[src/rtl/fp_fxp_pkg.sv]
// Shared definitions for the fixed-point x floating-point sequential multiplier.
// Holds the sequencer state encoding and the width of the partial-product
// bit index (pp_exp), which is fixed at 4 bits so it can address up to
// 16 operand bits.
package fp_fxp_pkg;

   localparam int EXP_IDX_W = 4;

   typedef enum logic [0:0] {
      ST_IDLE = 1'b0,
      ST_RUN  = 1'b1
   } state_t;

endpackage : fp_fxp_pkg

[src/rtl/fp_fxp_mul_seq_if.sv]
// Handshake bundle for fp_fxp_mul_seq.
// Operand channel : in_valid/in_ready, in_a (two's complement), in_b (FP word),
//                   in_b_zero.
// Result channel  : pp_valid/pp_ready, pp_result, pp_exp (bit index), pp_last.
// Status          : busy.
// The slave modport is the sequencer side; the master modport is the side that
// offers operands and consumes partial products.
interface fp_fxp_mul_seq_if #(
   parameter int FXP_WIDTH = 4,
   parameter int FP_WIDTH  = 32
);
   import fp_fxp_pkg::*;

   logic                 in_valid;
   logic                 in_ready;
   logic [FXP_WIDTH-1:0] in_a;
   logic [FP_WIDTH-1:0]  in_b;
   logic                 in_b_zero;
   logic                 pp_valid;
   logic                 pp_ready;
   logic [FP_WIDTH-1:0]  pp_result;
   logic [EXP_IDX_W-1:0] pp_exp;
   logic                 pp_last;
   logic                 busy;

   modport master (
      output in_valid, in_a, in_b, in_b_zero, pp_ready,
      input  in_ready, pp_valid, pp_result, pp_exp, pp_last, busy
   );

   modport slave (
      input  in_valid, in_a, in_b, in_b_zero, pp_ready,
      output in_ready, pp_valid, pp_result, pp_exp, pp_last, busy
   );

endinterface : fp_fxp_mul_seq_if

[src/rtl/fp_fxp_mul.sv]
// Single-bit partial-product datapath: result = b * a_bit * 2^exp_idx with
// the operand sign folded into the FP sign bit.
// Ports:
//   a_bit   - current magnitude bit of the fixed-point operand
//   sign    - sign of the fixed-point operand (1 = negative)
//   exp_idx - bit index, added to the FP exponent
//   b       - FP operand {sign, exp, frac}
//   b_zero  - b is zero
//   result  - partial product; all zeros when a_bit=0 or b_zero=1
// The exponent sum wraps modulo 2^FP_EXP_WIDTH; no saturation is applied.
module fp_fxp_mul
   import fp_fxp_pkg::*;
#(
   parameter int FP_WIDTH      = 32,
   parameter int FP_FRAC_WIDTH = 23
) (
   input  logic                 a_bit,
   input  logic                 sign,
   input  logic [EXP_IDX_W-1:0] exp_idx,
   input  logic [FP_WIDTH-1:0]  b,
   input  logic                 b_zero,
   output logic [FP_WIDTH-1:0]  result
);

   localparam int FP_EXP_WIDTH = FP_WIDTH - FP_FRAC_WIDTH - 1;

   logic [FP_EXP_WIDTH-1:0] b_exp;
   logic [FP_EXP_WIDTH-1:0] exp_sum;

   assign b_exp   = b[FP_WIDTH-2 -: FP_EXP_WIDTH];
   assign exp_sum = b_exp + FP_EXP_WIDTH'(exp_idx);

   always_comb begin
      if (!a_bit || b_zero) begin
         result = '0;
      end else begin
         result = {b[FP_WIDTH-1] ^ sign, exp_sum, b[FP_FRAC_WIDTH-1:0]};
      end
   end

endmodule : fp_fxp_mul

[src/rtl/fp_fxp_mul_seq.sv]
// Sequencer that breaks a fixed-point x floating-point product into one
// partial product per bit of |a|, presented on a valid/ready channel.
// Ports:
//   clk   - clock
//   reset - synchronous, active-high
//   bus   - slave side of fp_fxp_mul_seq_if (operand in, partial products out,
//           busy status)
// SKIP_ZERO=1 issues only the set bits of |a| (ascending); SKIP_ZERO=0 issues
// every index 0..FXP_WIDTH-1. A zero magnitude or zero b yields one zero
// partial product at index 0 flagged last.
module fp_fxp_mul_seq
   import fp_fxp_pkg::*;
#(
   parameter int FXP_WIDTH     = 4,
   parameter int FP_WIDTH      = 32,
   parameter int FP_FRAC_WIDTH = 23,
   parameter bit SKIP_ZERO     = 1'b1
) (
   input logic              clk,
   input logic              reset,
   fp_fxp_mul_seq_if.slave  bus
);

   state_t state, state_next;

   logic [FP_WIDTH-1:0]  b_reg;
   logic                 b_zero_reg;
   logic                 sign_reg;
   logic [FXP_WIDTH-1:0] mag_reg;
   logic [EXP_IDX_W-1:0] idx_reg;   // lowest index still to be issued

   logic                 accept;
   logic                 pp_fire;
   logic [FXP_WIDTH-1:0] in_mag;

   // Next-set-bit search
   logic [FXP_WIDTH-1:0] masked;
   logic [FXP_WIDTH-1:0] lowest;
   logic [FXP_WIDTH-1:0] mag_shift;
   logic [EXP_IDX_W-1:0] hit_idx;
   logic                 more_bits;
   logic                 empty;

   // Current partial product selection
   logic [EXP_IDX_W-1:0] cur_idx;
   logic                 cur_bit;
   logic                 cur_last;

   logic                 a_bit;
   logic [EXP_IDX_W-1:0] pp_exp;
   logic                 pp_last;
   logic [FP_WIDTH-1:0]  pp_result;

   assign accept  = bus.in_valid && (state == ST_IDLE);
   assign pp_fire = (state == ST_RUN) && bus.pp_ready;

   // Two's-complement magnitude; the most negative value maps to 2^(W-1),
   // which still fits as an unsigned W-bit number.
   assign in_mag = bus.in_a[FXP_WIDTH-1] ? (~bus.in_a) + FXP_WIDTH'(1) : bus.in_a;

   // Isolate the lowest set bit at or above idx_reg; any set bit left over
   // means the current one is not the last.
   assign masked    = mag_reg & ({FXP_WIDTH{1'b1}} << idx_reg);
   assign lowest    = masked & ((~masked) + FXP_WIDTH'(1));
   assign more_bits = |(masked & ~lowest);
   assign mag_shift = mag_reg >> idx_reg;
   assign empty     = (mag_reg == '0) || b_zero_reg;

   // NOTE: every always_comb output gets a default before any conditional
   // assignment, so no path can leave it unassigned and infer a latch.
   always_comb begin
      hit_idx = '0;
      for (int i = FXP_WIDTH - 1; i >= 0; i--) begin
         if (lowest[i]) hit_idx = EXP_IDX_W'(i);
      end
   end

   always_comb begin
      cur_idx  = '0;
      cur_bit  = 1'b0;
      cur_last = 1'b1;
      if (!empty) begin
         if (SKIP_ZERO) begin
            cur_idx  = hit_idx;
            cur_bit  = 1'b1;
            cur_last = !more_bits;
         end else begin
            cur_idx  = idx_reg;
            cur_bit  = mag_shift[0];
            cur_last = (idx_reg == EXP_IDX_W'(FXP_WIDTH - 1));
         end
      end
   end

   // State register
   // NOTE: sequential state uses non-blocking assignments so every register
   // samples the pre-edge values regardless of statement order.
   always_ff @(posedge clk) begin
      if (reset) state <= ST_IDLE;
      else       state <= state_next;
   end

   // Next-state logic
   always_comb begin
      state_next = state;
      case (state)
         ST_IDLE: if (bus.in_valid)        state_next = ST_RUN;
         ST_RUN:  if (pp_fire && cur_last) state_next = ST_IDLE;
         default:                          state_next = ST_IDLE;
      endcase
   end

   // Output logic
   always_comb begin
      bus.in_ready = 1'b0;
      bus.busy     = 1'b0;
      bus.pp_valid = 1'b0;
      pp_exp       = '0;
      pp_last      = 1'b0;
      a_bit        = 1'b0;
      case (state)
         ST_IDLE: bus.in_ready = 1'b1;
         ST_RUN: begin
            bus.busy     = 1'b1;
            bus.pp_valid = 1'b1;
            pp_exp       = cur_idx;
            pp_last      = cur_last;
            a_bit        = cur_bit;
         end
         default: ;
      endcase
   end

   // Operand registers and index pointer
   always_ff @(posedge clk) begin
      if (reset) begin
         b_reg      <= '0;
         b_zero_reg <= 1'b0;
         sign_reg   <= 1'b0;
         mag_reg    <= '0;
         idx_reg    <= '0;
      end else if (accept) begin
         b_reg      <= bus.in_b;
         b_zero_reg <= bus.in_b_zero;
         sign_reg   <= bus.in_a[FXP_WIDTH-1];
         mag_reg    <= in_mag;
         idx_reg    <= '0;
      end else if (pp_fire) begin
         idx_reg    <= cur_idx + EXP_IDX_W'(1);
      end
   end

   fp_fxp_mul #(
      .FP_WIDTH      (FP_WIDTH),
      .FP_FRAC_WIDTH (FP_FRAC_WIDTH)
   ) u_mul (
      .a_bit   (a_bit),
      .sign    (sign_reg),
      .exp_idx (pp_exp),
      .b       (b_reg),
      .b_zero  (b_zero_reg),
      .result  (pp_result)
   );

   assign bus.pp_result = pp_result;
   assign bus.pp_exp    = pp_exp;
   assign bus.pp_last   = pp_last;

endmodule : fp_fxp_mul_seq

[src/flat_wrapper.sv]
// flat-port wrapper written by rule: the top's interface ports become plain ports
module fp_fxp_mul_seq_flat import fp_fxp_pkg::*;
#(
   parameter int FXP_WIDTH     = 4,
   parameter int FP_WIDTH      = 32,
   parameter int FP_FRAC_WIDTH = 23,
   parameter bit SKIP_ZERO     = 1'b1
)
  (clk, reset, bus_in_valid, bus_in_a, bus_in_b, bus_in_b_zero, bus_pp_ready, bus_in_ready, bus_pp_valid, bus_pp_result, bus_pp_exp, bus_pp_last, bus_busy);
  fp_fxp_mul_seq_if #(.FXP_WIDTH(FXP_WIDTH), .FP_WIDTH(FP_WIDTH)) bus_i ();
  input logic clk;
  input logic reset;
  input wire logic [$bits(bus_i.in_valid)-1:0] bus_in_valid;
  input wire logic [$bits(bus_i.in_a)-1:0] bus_in_a;
  input wire logic [$bits(bus_i.in_b)-1:0] bus_in_b;
  input wire logic [$bits(bus_i.in_b_zero)-1:0] bus_in_b_zero;
  input wire logic [$bits(bus_i.pp_ready)-1:0] bus_pp_ready;
  output wire logic [$bits(bus_i.in_ready)-1:0] bus_in_ready;
  output wire logic [$bits(bus_i.pp_valid)-1:0] bus_pp_valid;
  output wire logic [$bits(bus_i.pp_result)-1:0] bus_pp_result;
  output wire logic [$bits(bus_i.pp_exp)-1:0] bus_pp_exp;
  output wire logic [$bits(bus_i.pp_last)-1:0] bus_pp_last;
  output wire logic [$bits(bus_i.busy)-1:0] bus_busy;
  assign bus_i.in_valid = bus_in_valid;
  assign bus_i.in_a = bus_in_a;
  assign bus_i.in_b = bus_in_b;
  assign bus_i.in_b_zero = bus_in_b_zero;
  assign bus_i.pp_ready = bus_pp_ready;
  assign bus_in_ready = bus_i.in_ready;
  assign bus_pp_valid = bus_i.pp_valid;
  assign bus_pp_result = bus_i.pp_result;
  assign bus_pp_exp = bus_i.pp_exp;
  assign bus_pp_last = bus_i.pp_last;
  assign bus_busy = bus_i.busy;
  fp_fxp_mul_seq #(.FXP_WIDTH(FXP_WIDTH), .FP_WIDTH(FP_WIDTH), .FP_FRAC_WIDTH(FP_FRAC_WIDTH), .SKIP_ZERO(SKIP_ZERO)) u_core (.clk(clk), .reset(reset), .bus(bus_i));
endmodule
[config.mk]
export PLATFORM = ihp-sg13g2
export DESIGN_NAME = fp_fxp_mul_seq_flat
export DESIGN_NICKNAME = d
export VERILOG_FILES = /design/src/rtl/fp_fxp_pkg.sv /design/src/rtl/fp_fxp_mul_seq_if.sv /design/src/rtl/fp_fxp_mul.sv /design/src/rtl/fp_fxp_mul_seq.sv /design/src/flat_wrapper.sv
export SDC_FILE = /design/constraint.sdc
export NUM_CORES = 1
export LEC_CHECK = 0
export BUFFER_PORTS_ARGS = -buffer_cell sg13g2_buf_2
export CORE_ASPECT_RATIO = 1.2
export CORE_MARGIN = 20
export CORE_UTILIZATION = 50
export DETAILED_ROUTE_END_ITERATION = 8
export GPL_TIMING_DRIVEN = 0
export PLACE_DENSITY_LB_ADDON = 0.3
export SLEW_MARGIN = 10
export SYNTH_ARGS = -nofsm -noshare
export SYNTH_HDL_FRONTEND = slang
export SYNTH_SLANG_ARGS = --single-unit
[constraint.sdc]
create_clock -name clk -period 1.56 [get_ports clk]
set_clock_uncertainty 0.1 [all_clocks]
set_input_delay 0.234 -clock clk [delete_from_list [all_inputs] [get_ports clk]]
set_output_delay 0.234 -clock clk [all_outputs]
set_load 0.01 [all_outputs]
==> results of run 1 <==
==> tightest hold or removal path: cells and delay by family <==
kind / cells / cell delay (ns)
simple gates: 1 / 0.03
buf+inv: 1 / 0.06
compound gates: 1 / 0.05
==> what timing repair did <==
item,in CTS,in global routing
setup endpoints to repair,31,30
pin swaps,15,8
setup buffers,14,7
gates resized for setup,27,2
==> logic make-up after synthesis <==
kind of cell / after synthesis
AOI/OAI and AO/OA: 55
xor gates and xnor gates: 8
buffers and inverters: 31
DFF: 42
muxes: 1
other: 2
and+or+nand+nor: 155
==> worst paths after layout <==
path,start,endpoint,slack (ns),cells after the start
worst max-delay path,u_core.mag_reg[3]$_SDFFE_PP0P_,bus_pp_result[29],-0.17,9
worst min-delay path,bus_in_b[13],u_core.b_reg[13]$_SDFFE_PP0P_,0.08,3
worst max register to register,u_core.state$_SDFF_PP0_,u_core.b_reg[1]$_SDFFE_PP0P_,0.22,7
worst min register to register,u_core.b_reg[10]$_SDFFE_PP0P_,u_core.b_reg[10]$_SDFFE_PP0P_,0.20,2
==> cell usage in the layout, fill, tap and decap left out, drive strengths merged, types with 3 or more instances in the layout <==
cell type	netlist	layout
or2	3	3
nand2	76	76
o21ai	3	3
nand3	9	9
xor2	3	3
a21oi	45	45
nand2b	4	4
a21o	5	5
nor2	18	18
xnor2	5	5
tiehi	1	42
inv	9	15
nor3	9	9
nor2b	4	4
buf	22	143
and2	27	27
dfrbpq	42	42
==> layout make-up <==
type	count	area share [%]
Buffer	20	2.717
Clock buffer	9	2.275
Clock inverter	6	0.5687
Inverter	9	0.8531
Multi-Input combinational cell	219	33.71
Sequential cell	42	35.99
Tie cell	44	5.561
Timing Repair Buffer	114	18.33
==> through the flow <==
stage	worst slack (ns)	hold slack [ns]
detailed placement	-0.1154	0.1896
CTS	-0.1659	0.06380
floorplan	0.2624	0.1764
global placement	0.08601	0.1849
global route	-0.3197	0.05427
finish	-0.1694	0.07596
==> report_power, final <==
group | switching, mW | internal [mW]
Combinational | 0.163 | 0.138
Clock | 0.251 | 0.224
Sequential | 0.0244 | 1.53
==> metal layers <==
metal	up-vias	track usage, %	routed length (um)
Metal1	1272	-	-
Metal2	1029	22.40	5747
Metal3	40	10.36	3811
Metal4	0	0.1635	265
Metal5	-	0	0
==> impl_metrics.json, run 1 <==
{
  "unrepaired_setup_endpoints_after_global_routing": "yes",
  "initial_utilization_pct": 53.29,
  "layout.cells.non_filler": 463,
  "synth_compound_gate_area_share_pct": 12.51,
  "cts_root_buffer": "sg13g2_buf_4",
  "core_area_um2": 7893,
  "cts_tree": "done",
  "synth_xor_xnor_area_share_pct": 2.761,
  "max_slew.worst_pin.slew_ns": 0.1867,
  "firstDrtPassIters": 4,
  "netlist.area_leader.share_pct": 48.92,
  "drt-initial-drc-count": 124,
  "die_height_um": 140.5,
  "final_period_minus_worst_setup_slack_ns": 1.729,
  "maxCapViolCount": 0,
  "grt_pass1_vias": 2382,
  "worst_slack_ns": -0.1694,
  "critical-path-top-cell-by-count": "sg13g2_a21oi_2",
  "multiInputGateArea_um2": 1936,
  "worstSetupStartpointType": "flip-flop",
  "row_count": 25,
  "vias": 2341,
  "insertedDiodeCount": 0,
  "syn-mean-instance-area_um2": 14.31,
  "placed_cells": 429,
  "floorplan.die.width_um": 123.7,
  "synth_seq_area_share_pct": 48.92,
  "net_count_final": 500,
  "timing.critical_path.buf_inv": 3,
  "dominantRegCellSynth": "sg13g2_dfrbpq_1",
  "critPathRequiredTime_ns": 1.23,
  "dominant_combinational_cell_family_by_area_after_synthesis": "simple AND/OR/NAND/NOR gates",
  "hold_path_class": "in -> reg",
  "grt_util_all_layers_pct": 7.806,
  "critPathTopFamily": "compound AO/OA/AOI/OAI gates",
  "hold_violations": 0,
  "die_area_um2": 17380,
  "max-clock-path-buffers": 2,
  "route.antenna.remaining_nets": 0,
  "synthTopCellsByCount": "76 x sg13g2_nand2_1, 44 x sg13g2_a21oi_1, 42 x sg13g2_dfrbpq_1",
  "numCtsBuffers": 9,
  "fraction_of_layout_cells_with_a_size_suffix_above_1_pct": 23.54,
  "crit_path_max_fanout": 8,
  "postSynthCellCount": 294,
  "clock_tree.htree_level_count": 3,
  "ctsHoldBuffers": 0,
  "grt_antenna_before_repair": 0,
  "setup.worst_path.class": "reg -> out",
  "pins_over_their_fanout_limit": 0,
  "clk_pin_slew_worst_paths_ns": 0.05,
  "cts.sink_count": 42,
  "clock.fmax_mhz": 578.2,
  "filler_cell_count": 401,
  "grt.overflow.total": 0,
  "yosysWarningCount": 1,
  "pin_count": 81,
  "avgViaCountPerCell": 5.056,
  "detail_route.wl_per_cell_um": 21.22,
  "p_leak_nw": 162.8,
  "yosys.area_share.simple_pct": 29.90,
  "areaGrowthSynthToFinish_pct": 36.54,
  "timing.slew.headroom_pct": 92.55,
  "powerDensity_nw_per_um2": 405.1,
  "vdd_drop_max_mv": 4.784,
  "totalNegativeSetupSlack_ns": -1.005,
  "netlist_area_um2": 4206,
  "synth_seq_cells": 42,
  "status": "complete, but fails checks",
  "worst-endpoint-arrival_ns": 1.40,
  "grt_start_max_net_pins": 9,
  "post_synth_main_area_contributors": "sg13g2_dfrbpq_1 49%, sg13g2_nand2_1 13%, sg13g2_a21oi_1 9.5%",
  "dp.final_hpwl_mm": 7.721,
  "netlist-cell-type-count": 27,
  "gp_routability_congestion": 0.5349,
  "postLayoutCellArea_um2": 5743,
  "port_buffers": 77,
  "slew_violations": 0,
  "insertion_delay_of_the_later_clocked_pin_in_the_worst_skew_pair_ns": 0.22,
  "path_cells": "nand3b_1, and3_2, a21oi_2, o21ai_1, buf_4, buf_8, a21o_1, a21oi_2, buf_2",
  "synth_mux_area_share_pct": 0.4314,
  "worst_path_largest_cell_delay_ns": 0.21,
  "area.sequential_um2": 2067,
  "drt_drc_violations_left": 0,
  "p_total_mw": 2.326,
  "utilization_pct": 72.76,
  "worstSetupEndpointType": "output port",
  "largest_register_ffs": 32,
  "placement.cell_area_um2": 5325,
  "report.final.setup_viol": 18,
  "detail_route.wirelength_mm": 9.824,
  "tap-cell-count": 0,
  "post-synth-top-area-cell": "sg13g2_dfrbpq_1",
  "wire_length_of_the_first_global_routing_pass_mm": 15.06,
  "cpMaxStageDelayCell": "sg13g2_dfrbpq_2",
  "violations": "setup timing",
  "synth.most_common_cell": "sg13g2_nand2_1",
  "post_route_fraction_of_the_period_consumed_by_the_critical_path_pct": 110.9
}
No activity file was read; power rests on OpenSTA's default activity.
==> run 2: changes to the inputs <==
--- a/config.mk
+++ b/config.mk
@@ -12,6 +12,7 @@
 export DETAILED_ROUTE_END_ITERATION = 8
 export GPL_TIMING_DRIVEN = 0
 export PLACE_DENSITY_LB_ADDON = 0.3
+export RECOVER_POWER = 100
 export SLEW_MARGIN = 10
 export SYNTH_ARGS = -nofsm -noshare
 export SYNTH_HDL_FRONTEND = slang
==> impl_metrics.json, run 2 (same netlist as run 1, synthesis figures left out) <==
{
  "power.internal_mw": 1.886,
  "largest_register_ffs": 32,
  "powerDensity_nw_per_um2": 405.4,
  "grt_pass1_vias": 2382,
  "areaGrowthSynthToFinish_pct": 36.24,
  "detail_route.wirelength_mm": 9.799,
  "wl_metal3_mm": 3.792,
  "pins_over_their_fanout_limit": 0,
  "worst_slack_ns": -0.1694,
  "grt_util_all_layers_pct": 7.806,
  "critPathRequiredTime_ns": 1.23,
  "initial_utilization_pct": 53.29,
  "power.net_switching_mw": 0.4363,
  "clock.fmax_mhz": 578.2,
  "metal4RoutedLength_um": 284,
  "wire_length_of_the_first_global_routing_pass_mm": 15.06,
  "vias": 2329,
  "drt-initial-drc-count": 124,
  "report.final.setup_viol": 18,
  "filler_cell_count": 403,
  "critical-path-top-cell-by-count": "sg13g2_a21oi_2",
  "cts.sink_count": 42,
  "cpMaxStageDelayCell": "sg13g2_dfrbpq_2",
  "unrepaired_setup_endpoints_after_global_routing": "yes",
  "final_period_minus_worst_setup_slack_ns": 1.729,
  "dp.final_hpwl_mm": 7.721,
  "die_area_um2": 17380,
  "critPathTopFamily": "compound AO/OA/AOI/OAI gates",
  "insertion_delay_of_the_later_clocked_pin_in_the_worst_skew_pair_ns": 0.22,
  "worstSetupEndpointType": "output port",
  "port_buffers": 77,
  "maxCapViolCount": 0,
  "detail_route.wl_per_cell_um": 21.16,
  "path_cells": "nand3b_1, and3_2, a21oi_2, o21ai_1, buf_4, buf_8, a21o_1, a21oi_2, buf_2",
  "cts_tree": "done",
  "core_area_um2": 7893,
  "gp_routability_congestion": 0.5349,
  "clock_network_power_share_pct": 20.4,
  "route.antenna.remaining_nets": 0,
  "worstSetupStartpointType": "flip-flop",
  "comb_power_share_pct": 12.8,
  "wl_metal2_mm": 5.722,
  "hold_violations": 0,
  "avgViaCountPerCell": 5.030,
  "numCtsBuffers": 9,
  "floorplan.die.width_um": 123.7,
  "crit_path_max_fanout": 8,
  "firstDrtPassIters": 4,
  "timing.slew.headroom_pct": 92.45,
  "p_total_mw": 2.323,
  "p_leak_nw": 162.7,
  "placement.cell_area_um2": 5325,
  "die_height_um": 140.5,
  "fraction_of_layout_cells_with_a_size_suffix_above_1_pct": 22.25,
  "clock_tree.htree_level_count": 3,
  "switching_share_pct": 18.78,
  "violations": "setup timing",
  "insertedDiodeCount": 0,
  "cts_root_buffer": "sg13g2_buf_4",
  "grt.overflow.total": 0,
  "hold_path_class": "in -> reg",
  "grt_antenna_before_repair": 0,
  "max-clock-path-buffers": 2,
  "row_count": 25,
  "tap-cell-count": 0,
  "utilization_pct": 72.60,
  "worst_path_largest_cell_delay_ns": 0.21,
  "net_count_final": 500,
  "max_slew.worst_pin.slew_ns": 0.1892,
  "layout_common_cells": "76 x sg13g2_nand2_1, 76 x sg13g2_buf_2, 52 x sg13g2_buf_1",
  "worst-endpoint-arrival_ns": 1.40,
  "clk_pin_slew_worst_paths_ns": 0.05,
  "whs_ns": 0.07633,
  "drt_drc_violations_left": 0,
  "slew_violations": 0,
  "post_route_fraction_of_the_period_consumed_by_the_critical_path_pct": 110.9,
  "setup.worst_path.class": "reg -> out",
  "grt_start_max_net_pins": 9,
  "postLayoutCellArea_um2": 5730,
  "status": "complete, but fails checks",
  "ctsHoldBuffers": 0,
  "timing.critical_path.buf_inv": 3,
  "power.sequential.fraction_pct": 66.8,
  "pin_count": 81,
  "vdd_drop_max_mv": 4.783
}
-- run 2: cell count changes in the layout (fill, tap and decap cells not counted) --
cell | previous run | this run
sg13g2_buf_1 | 47 | 52
sg13g2_buf_2 | 81 | 76
sg13g2_nand2_1 | 75 | 76
sg13g2_nand2_2 | 1 | 0
-- run 2: worst paths after layout --
path / endpoint / cells after the start / slack, ns / from
hold / removal: u_core.b_reg[13]$_SDFFE_PP0P_ / 3 / 0.08 / bus_in_b[13]
setup reg to reg: u_core.b_reg[1]$_SDFFE_PP0P_ / 7 / 0.23 / u_core.state$_SDFF_PP0_
setup / recovery: bus_pp_result[29] / 9 / -0.17 / u_core.mag_reg[3]$_SDFFE_PP0P_
hold reg to reg: u_core.b_reg[10]$_SDFFE_PP0P_ / 2 / 0.20 / u_core.b_reg[10]$_SDFFE_PP0P_
-- run 2: metrics by stage --
step	setup WS, ns	setup TNS, ns	cells
floorplan	0.2624	0	336
global placement	0.08601	0	413
detailed placement	-0.1154	-0.3967	429
CTS	-0.1659	-1.309	456
global route	-0.3197	-4.278	463
finish	-0.1694	-0.9917	463
-- run 2: layer usage --
metal / share of wire [%] / track usage, % / up-vias
Metal4: 2.9 / 0.1635 / 0
Metal2: 58 / 22.40 / 1021
Metal1: - / - / 1272
Metal3: 39 / 10.36 / 36
Metal5: 0 / 0 / -
-- run 2: final cells by class --
type	instances	area [um2]	area share (%)
Clock inverter	6	32.66	0.5700
Sequential cell	42	2067	36.07
Multi-Input combinational cell	219	1932	33.72
Tie cell	44	319.3	5.573
Timing Repair Buffer	114	1043	18.21
Buffer	20	156.0	2.723
Inverter	9	48.99	0.8550
Clock buffer	9	130.6	2.280
-- run 2: power by group through the flow --
stage | registers, mW | clock network (mW) | logic, mW
detailed placement | 1.57 | 0 | 0.259
global route | 1.55 | 0.523 | 0.333
finish | 1.55 | 0.474 | 0.297
global placement | 1.57 | 0 | 0.240
CTS | 1.55 | 0.489 | 0.290
floorplan | 1.56 | 0 | 0.155
-- run 2: worst min-delay path, delay by kind of cell --
family / cells / cell delay [ns]
buffers and inverters: 1 / 0.06
and+or+nand+nor: 1 / 0.03
AOI/OAI and AO/OA: 1 / 0.05
-- run 2: repair_timing --
item,CTS,global route
cloned,0,0
setup buffers,14,7
pin swaps,15,8
setup endpoints to repair,31,30
gates resized for setup,27,2
==> run 3: changes to the inputs <==
--- a/config.mk
+++ b/config.mk
@@ -9,6 +9,7 @@
 export CORE_ASPECT_RATIO = 1.2
 export CORE_MARGIN = 20
 export CORE_UTILIZATION = 50
+export CTS_BUF_LIST = sg13g2_buf_8
 export DETAILED_ROUTE_END_ITERATION = 8
 export GPL_TIMING_DRIVEN = 0
 export PLACE_DENSITY_LB_ADDON = 0.3
==> impl_metrics.json, run 3 (same netlist as run 1, synthesis figures left out) <==
{
  "setup.worst_path.class": "reg -> out",
  "utilization_pct": 74.55,
  "cts_tree": "done",
  "filler_cell_count": 383,
  "clk_pin_slew_worst_paths_ns": 0.03,
  "powerDensity_nw_per_um2": 440.8,
  "timing.slew.headroom_pct": 92.20,
  "grt_antenna_before_repair": 0,
  "port_buffers": 77,
  "vias": 2420,
  "initial_utilization_pct": 53.29,
  "report.final.setup_viol": 30,
  "final_period_minus_worst_setup_slack_ns": 1.673,
  "insertedDiodeCount": 0,
  "timing.critical_path.buf_inv": 3,
  "post_route_fraction_of_the_period_consumed_by_the_critical_path_pct": 107.2,
  "critPathRequiredTime_ns": 1.23,
  "floorplan.die.width_um": 123.7,
  "areaGrowthSynthToFinish_pct": 39.91,
  "critPathTopFamily": "compound AO/OA/AOI/OAI gates",
  "max_slew.worst_pin.slew_ns": 0.1956,
  "r2r_setup_slack_ns": 0.19,
  "crit_path_max_fanout": 8,
  "row_count": 25,
  "max-clock-path-buffers": 2,
  "grt_start_max_net_pins": 9,
  "gp_routability_congestion": 0.5349,
  "insertion_delay_of_the_later_clocked_pin_in_the_worst_skew_pair_ns": 0.17,
  "pins_over_their_fanout_limit": 0,
  "cts.sink_count": 42,
  "worst_slack_ns": -0.1129,
  "route.antenna.remaining_nets": 0,
  "wire_length_of_the_first_global_routing_pass_mm": 15.24,
  "numCtsBuffers": 9,
  "grt_util_all_layers_pct": 7.882,
  "postLayoutCellArea_um2": 5884,
  "detail_route.wirelength_mm": 9.924,
  "worst_path_largest_cell_delay_ns": 0.20,
  "layout_common_cells": "81 x sg13g2_buf_2, 75 x sg13g2_nand2_1, 47 x sg13g2_buf_1",
  "worstSetupStartpointType": "flip-flop",
  "hold_violations": 0,
  "vdd_drop_max_mv": 6.069,
  "dp.final_hpwl_mm": 7.721,
  "slew_violations": 0,
  "core_area_um2": 7893,
  "violations": "setup timing",
  "path_cells": "or2_1, and3_2, a21oi_2, o21ai_1, buf_4, buf_8, a21o_1, a21oi_2, buf_2",
  "hold_path_class": "in -> reg",
  "p_leak_nw": 160.2,
  "pin_count": 81,
  "clock_tree.htree_level_count": 3,
  "grt.overflow.total": 0,
  "cpMaxStageDelayCell": "sg13g2_dfrbpq_2",
  "largest_register_ffs": 32,
  "tap-cell-count": 0,
  "avgViaCountPerCell": 5.216,
  "clock.fmax_mhz": 597.8,
  "maxCapViolCount": 0,
  "mostFrequentLayoutCell": "sg13g2_buf_2",
  "critical-path-top-cell-by-count": "sg13g2_a21oi_2",
  "status": "complete, but fails checks",
  "worstSetupEndpointType": "output port",
  "net_count_final": 501,
  "ctsHoldBuffers": 0,
  "cts_root_buffer": "sg13g2_buf_8",
  "drt_drc_violations_left": 0,
  "firstDrtPassIters": 4,
  "worst-endpoint-arrival_ns": 1.34,
  "unrepaired_setup_endpoints_after_global_routing": "yes",
  "drt-initial-drc-count": 115,
  "grt_pass1_vias": 2390,
  "die_height_um": 140.5,
  "detail_route.wl_per_cell_um": 21.39,
  "die_area_um2": 17380,
  "placement.cell_area_um2": 5325,
  "fraction_of_layout_cells_with_a_size_suffix_above_1_pct": 25.22
}
-- run 3: cell types whose count changed in the layout (fill, tap and decap cells not counted), sizes merged --
cell / before / now
buf: 143 / 144
-- run 3: through the flow --
stage / setup TNS, ns / setup WS (ns) / cells / hold slack, ns / power (mW)
2_1_floorplan: 0 / 0.2624 / 336 / 0.1764 / 1.716
3_3_place_gp: 0 / 0.08601 / 413 / 0.1849 / 1.805
3_5_place_dp: -0.3967 / -0.1154 / 429 / 0.1896 / 1.826
4_1_cts: -0.9941 / -0.1007 / 459 / 0.1259 / 2.587
5_1_grt: -4.864 / -0.2086 / 464 / 0.1285 / 2.679
6_report: -2.144 / -0.1129 / 464 / 0.1339 / 2.594
-- run 3: final cells by class --
class | count | area [um2] | share of cell area (%)
plain buffers | 20 | 156.0 | 2.652
multi-input cells | 219 | 1972 | 33.52
clock buffers | 9 | 212.3 | 3.608
flip-flops and latches | 42 | 2067 | 35.12
inverters | 9 | 48.99 | 0.8326
tie cells | 44 | 319.3 | 5.427
repair buffers | 115 | 1076 | 18.29
clock inverters | 6 | 32.66 | 0.5550
-- run 3: path summary, 6_finish.rpt --
kind | from | to | cells after the start
max | u_core.mag_reg[3]$_SDFFE_PP0P_ | bus_pp_result[29] | 9
min | bus_in_b[13] | u_core.b_reg[13]$_SDFFE_PP0P_ | 3
max reg2reg | u_core.mag_reg[3]$_SDFFE_PP0P_ | u_core.state$_SDFF_PP0_ | 10
min reg2reg | u_core.b_reg[19]$_SDFFE_PP0P_ | u_core.b_reg[19]$_SDFFE_PP0P_ | 2
-- run 3: repair_timing --
action	4_1_cts	5_1_grt
resized for setup	28	15
endpoints found under the setup margin	30	30
setup buffers	16	7
cloned	0	0
pin swaps	17	24
-- run 3: power by group --
part	switching [mW]	internal [mW]	total, mW
combinational	0.170	0.145	0.315
clock	0.286	0.435	0.722
sequential	0.0245	1.53	1.56
total	0.480	2.11	2.59
-- run 3: routing by layer --
layer	wire (um)	track usage, %	vias up	share of wire (%)
Metal5	0	0	-	0
Metal4	350	0.2180	0	3.5
Metal3	3809	10.32	60	38
Metal2	5764	22.75	1082	58
Metal1	-	-	1278	-
-- run 3: worst register-to-register path, stage by stage, from the launching register on --
cell and delay (ns):
sg13g2_dfrbpq_2 0.20, sg13g2_or2_1 0.09, sg13g2_buf_1 0.07, sg13g2_buf_2 0.08, sg13g2_nor3_2 0.04, sg13g2_or2_1 0.17
sg13g2_buf_8 0.10, sg13g2_buf_2 0.07, sg13g2_or4_1 0.17, sg13g2_nor2b_1 0.08, sg13g2_nor3_1 0.09
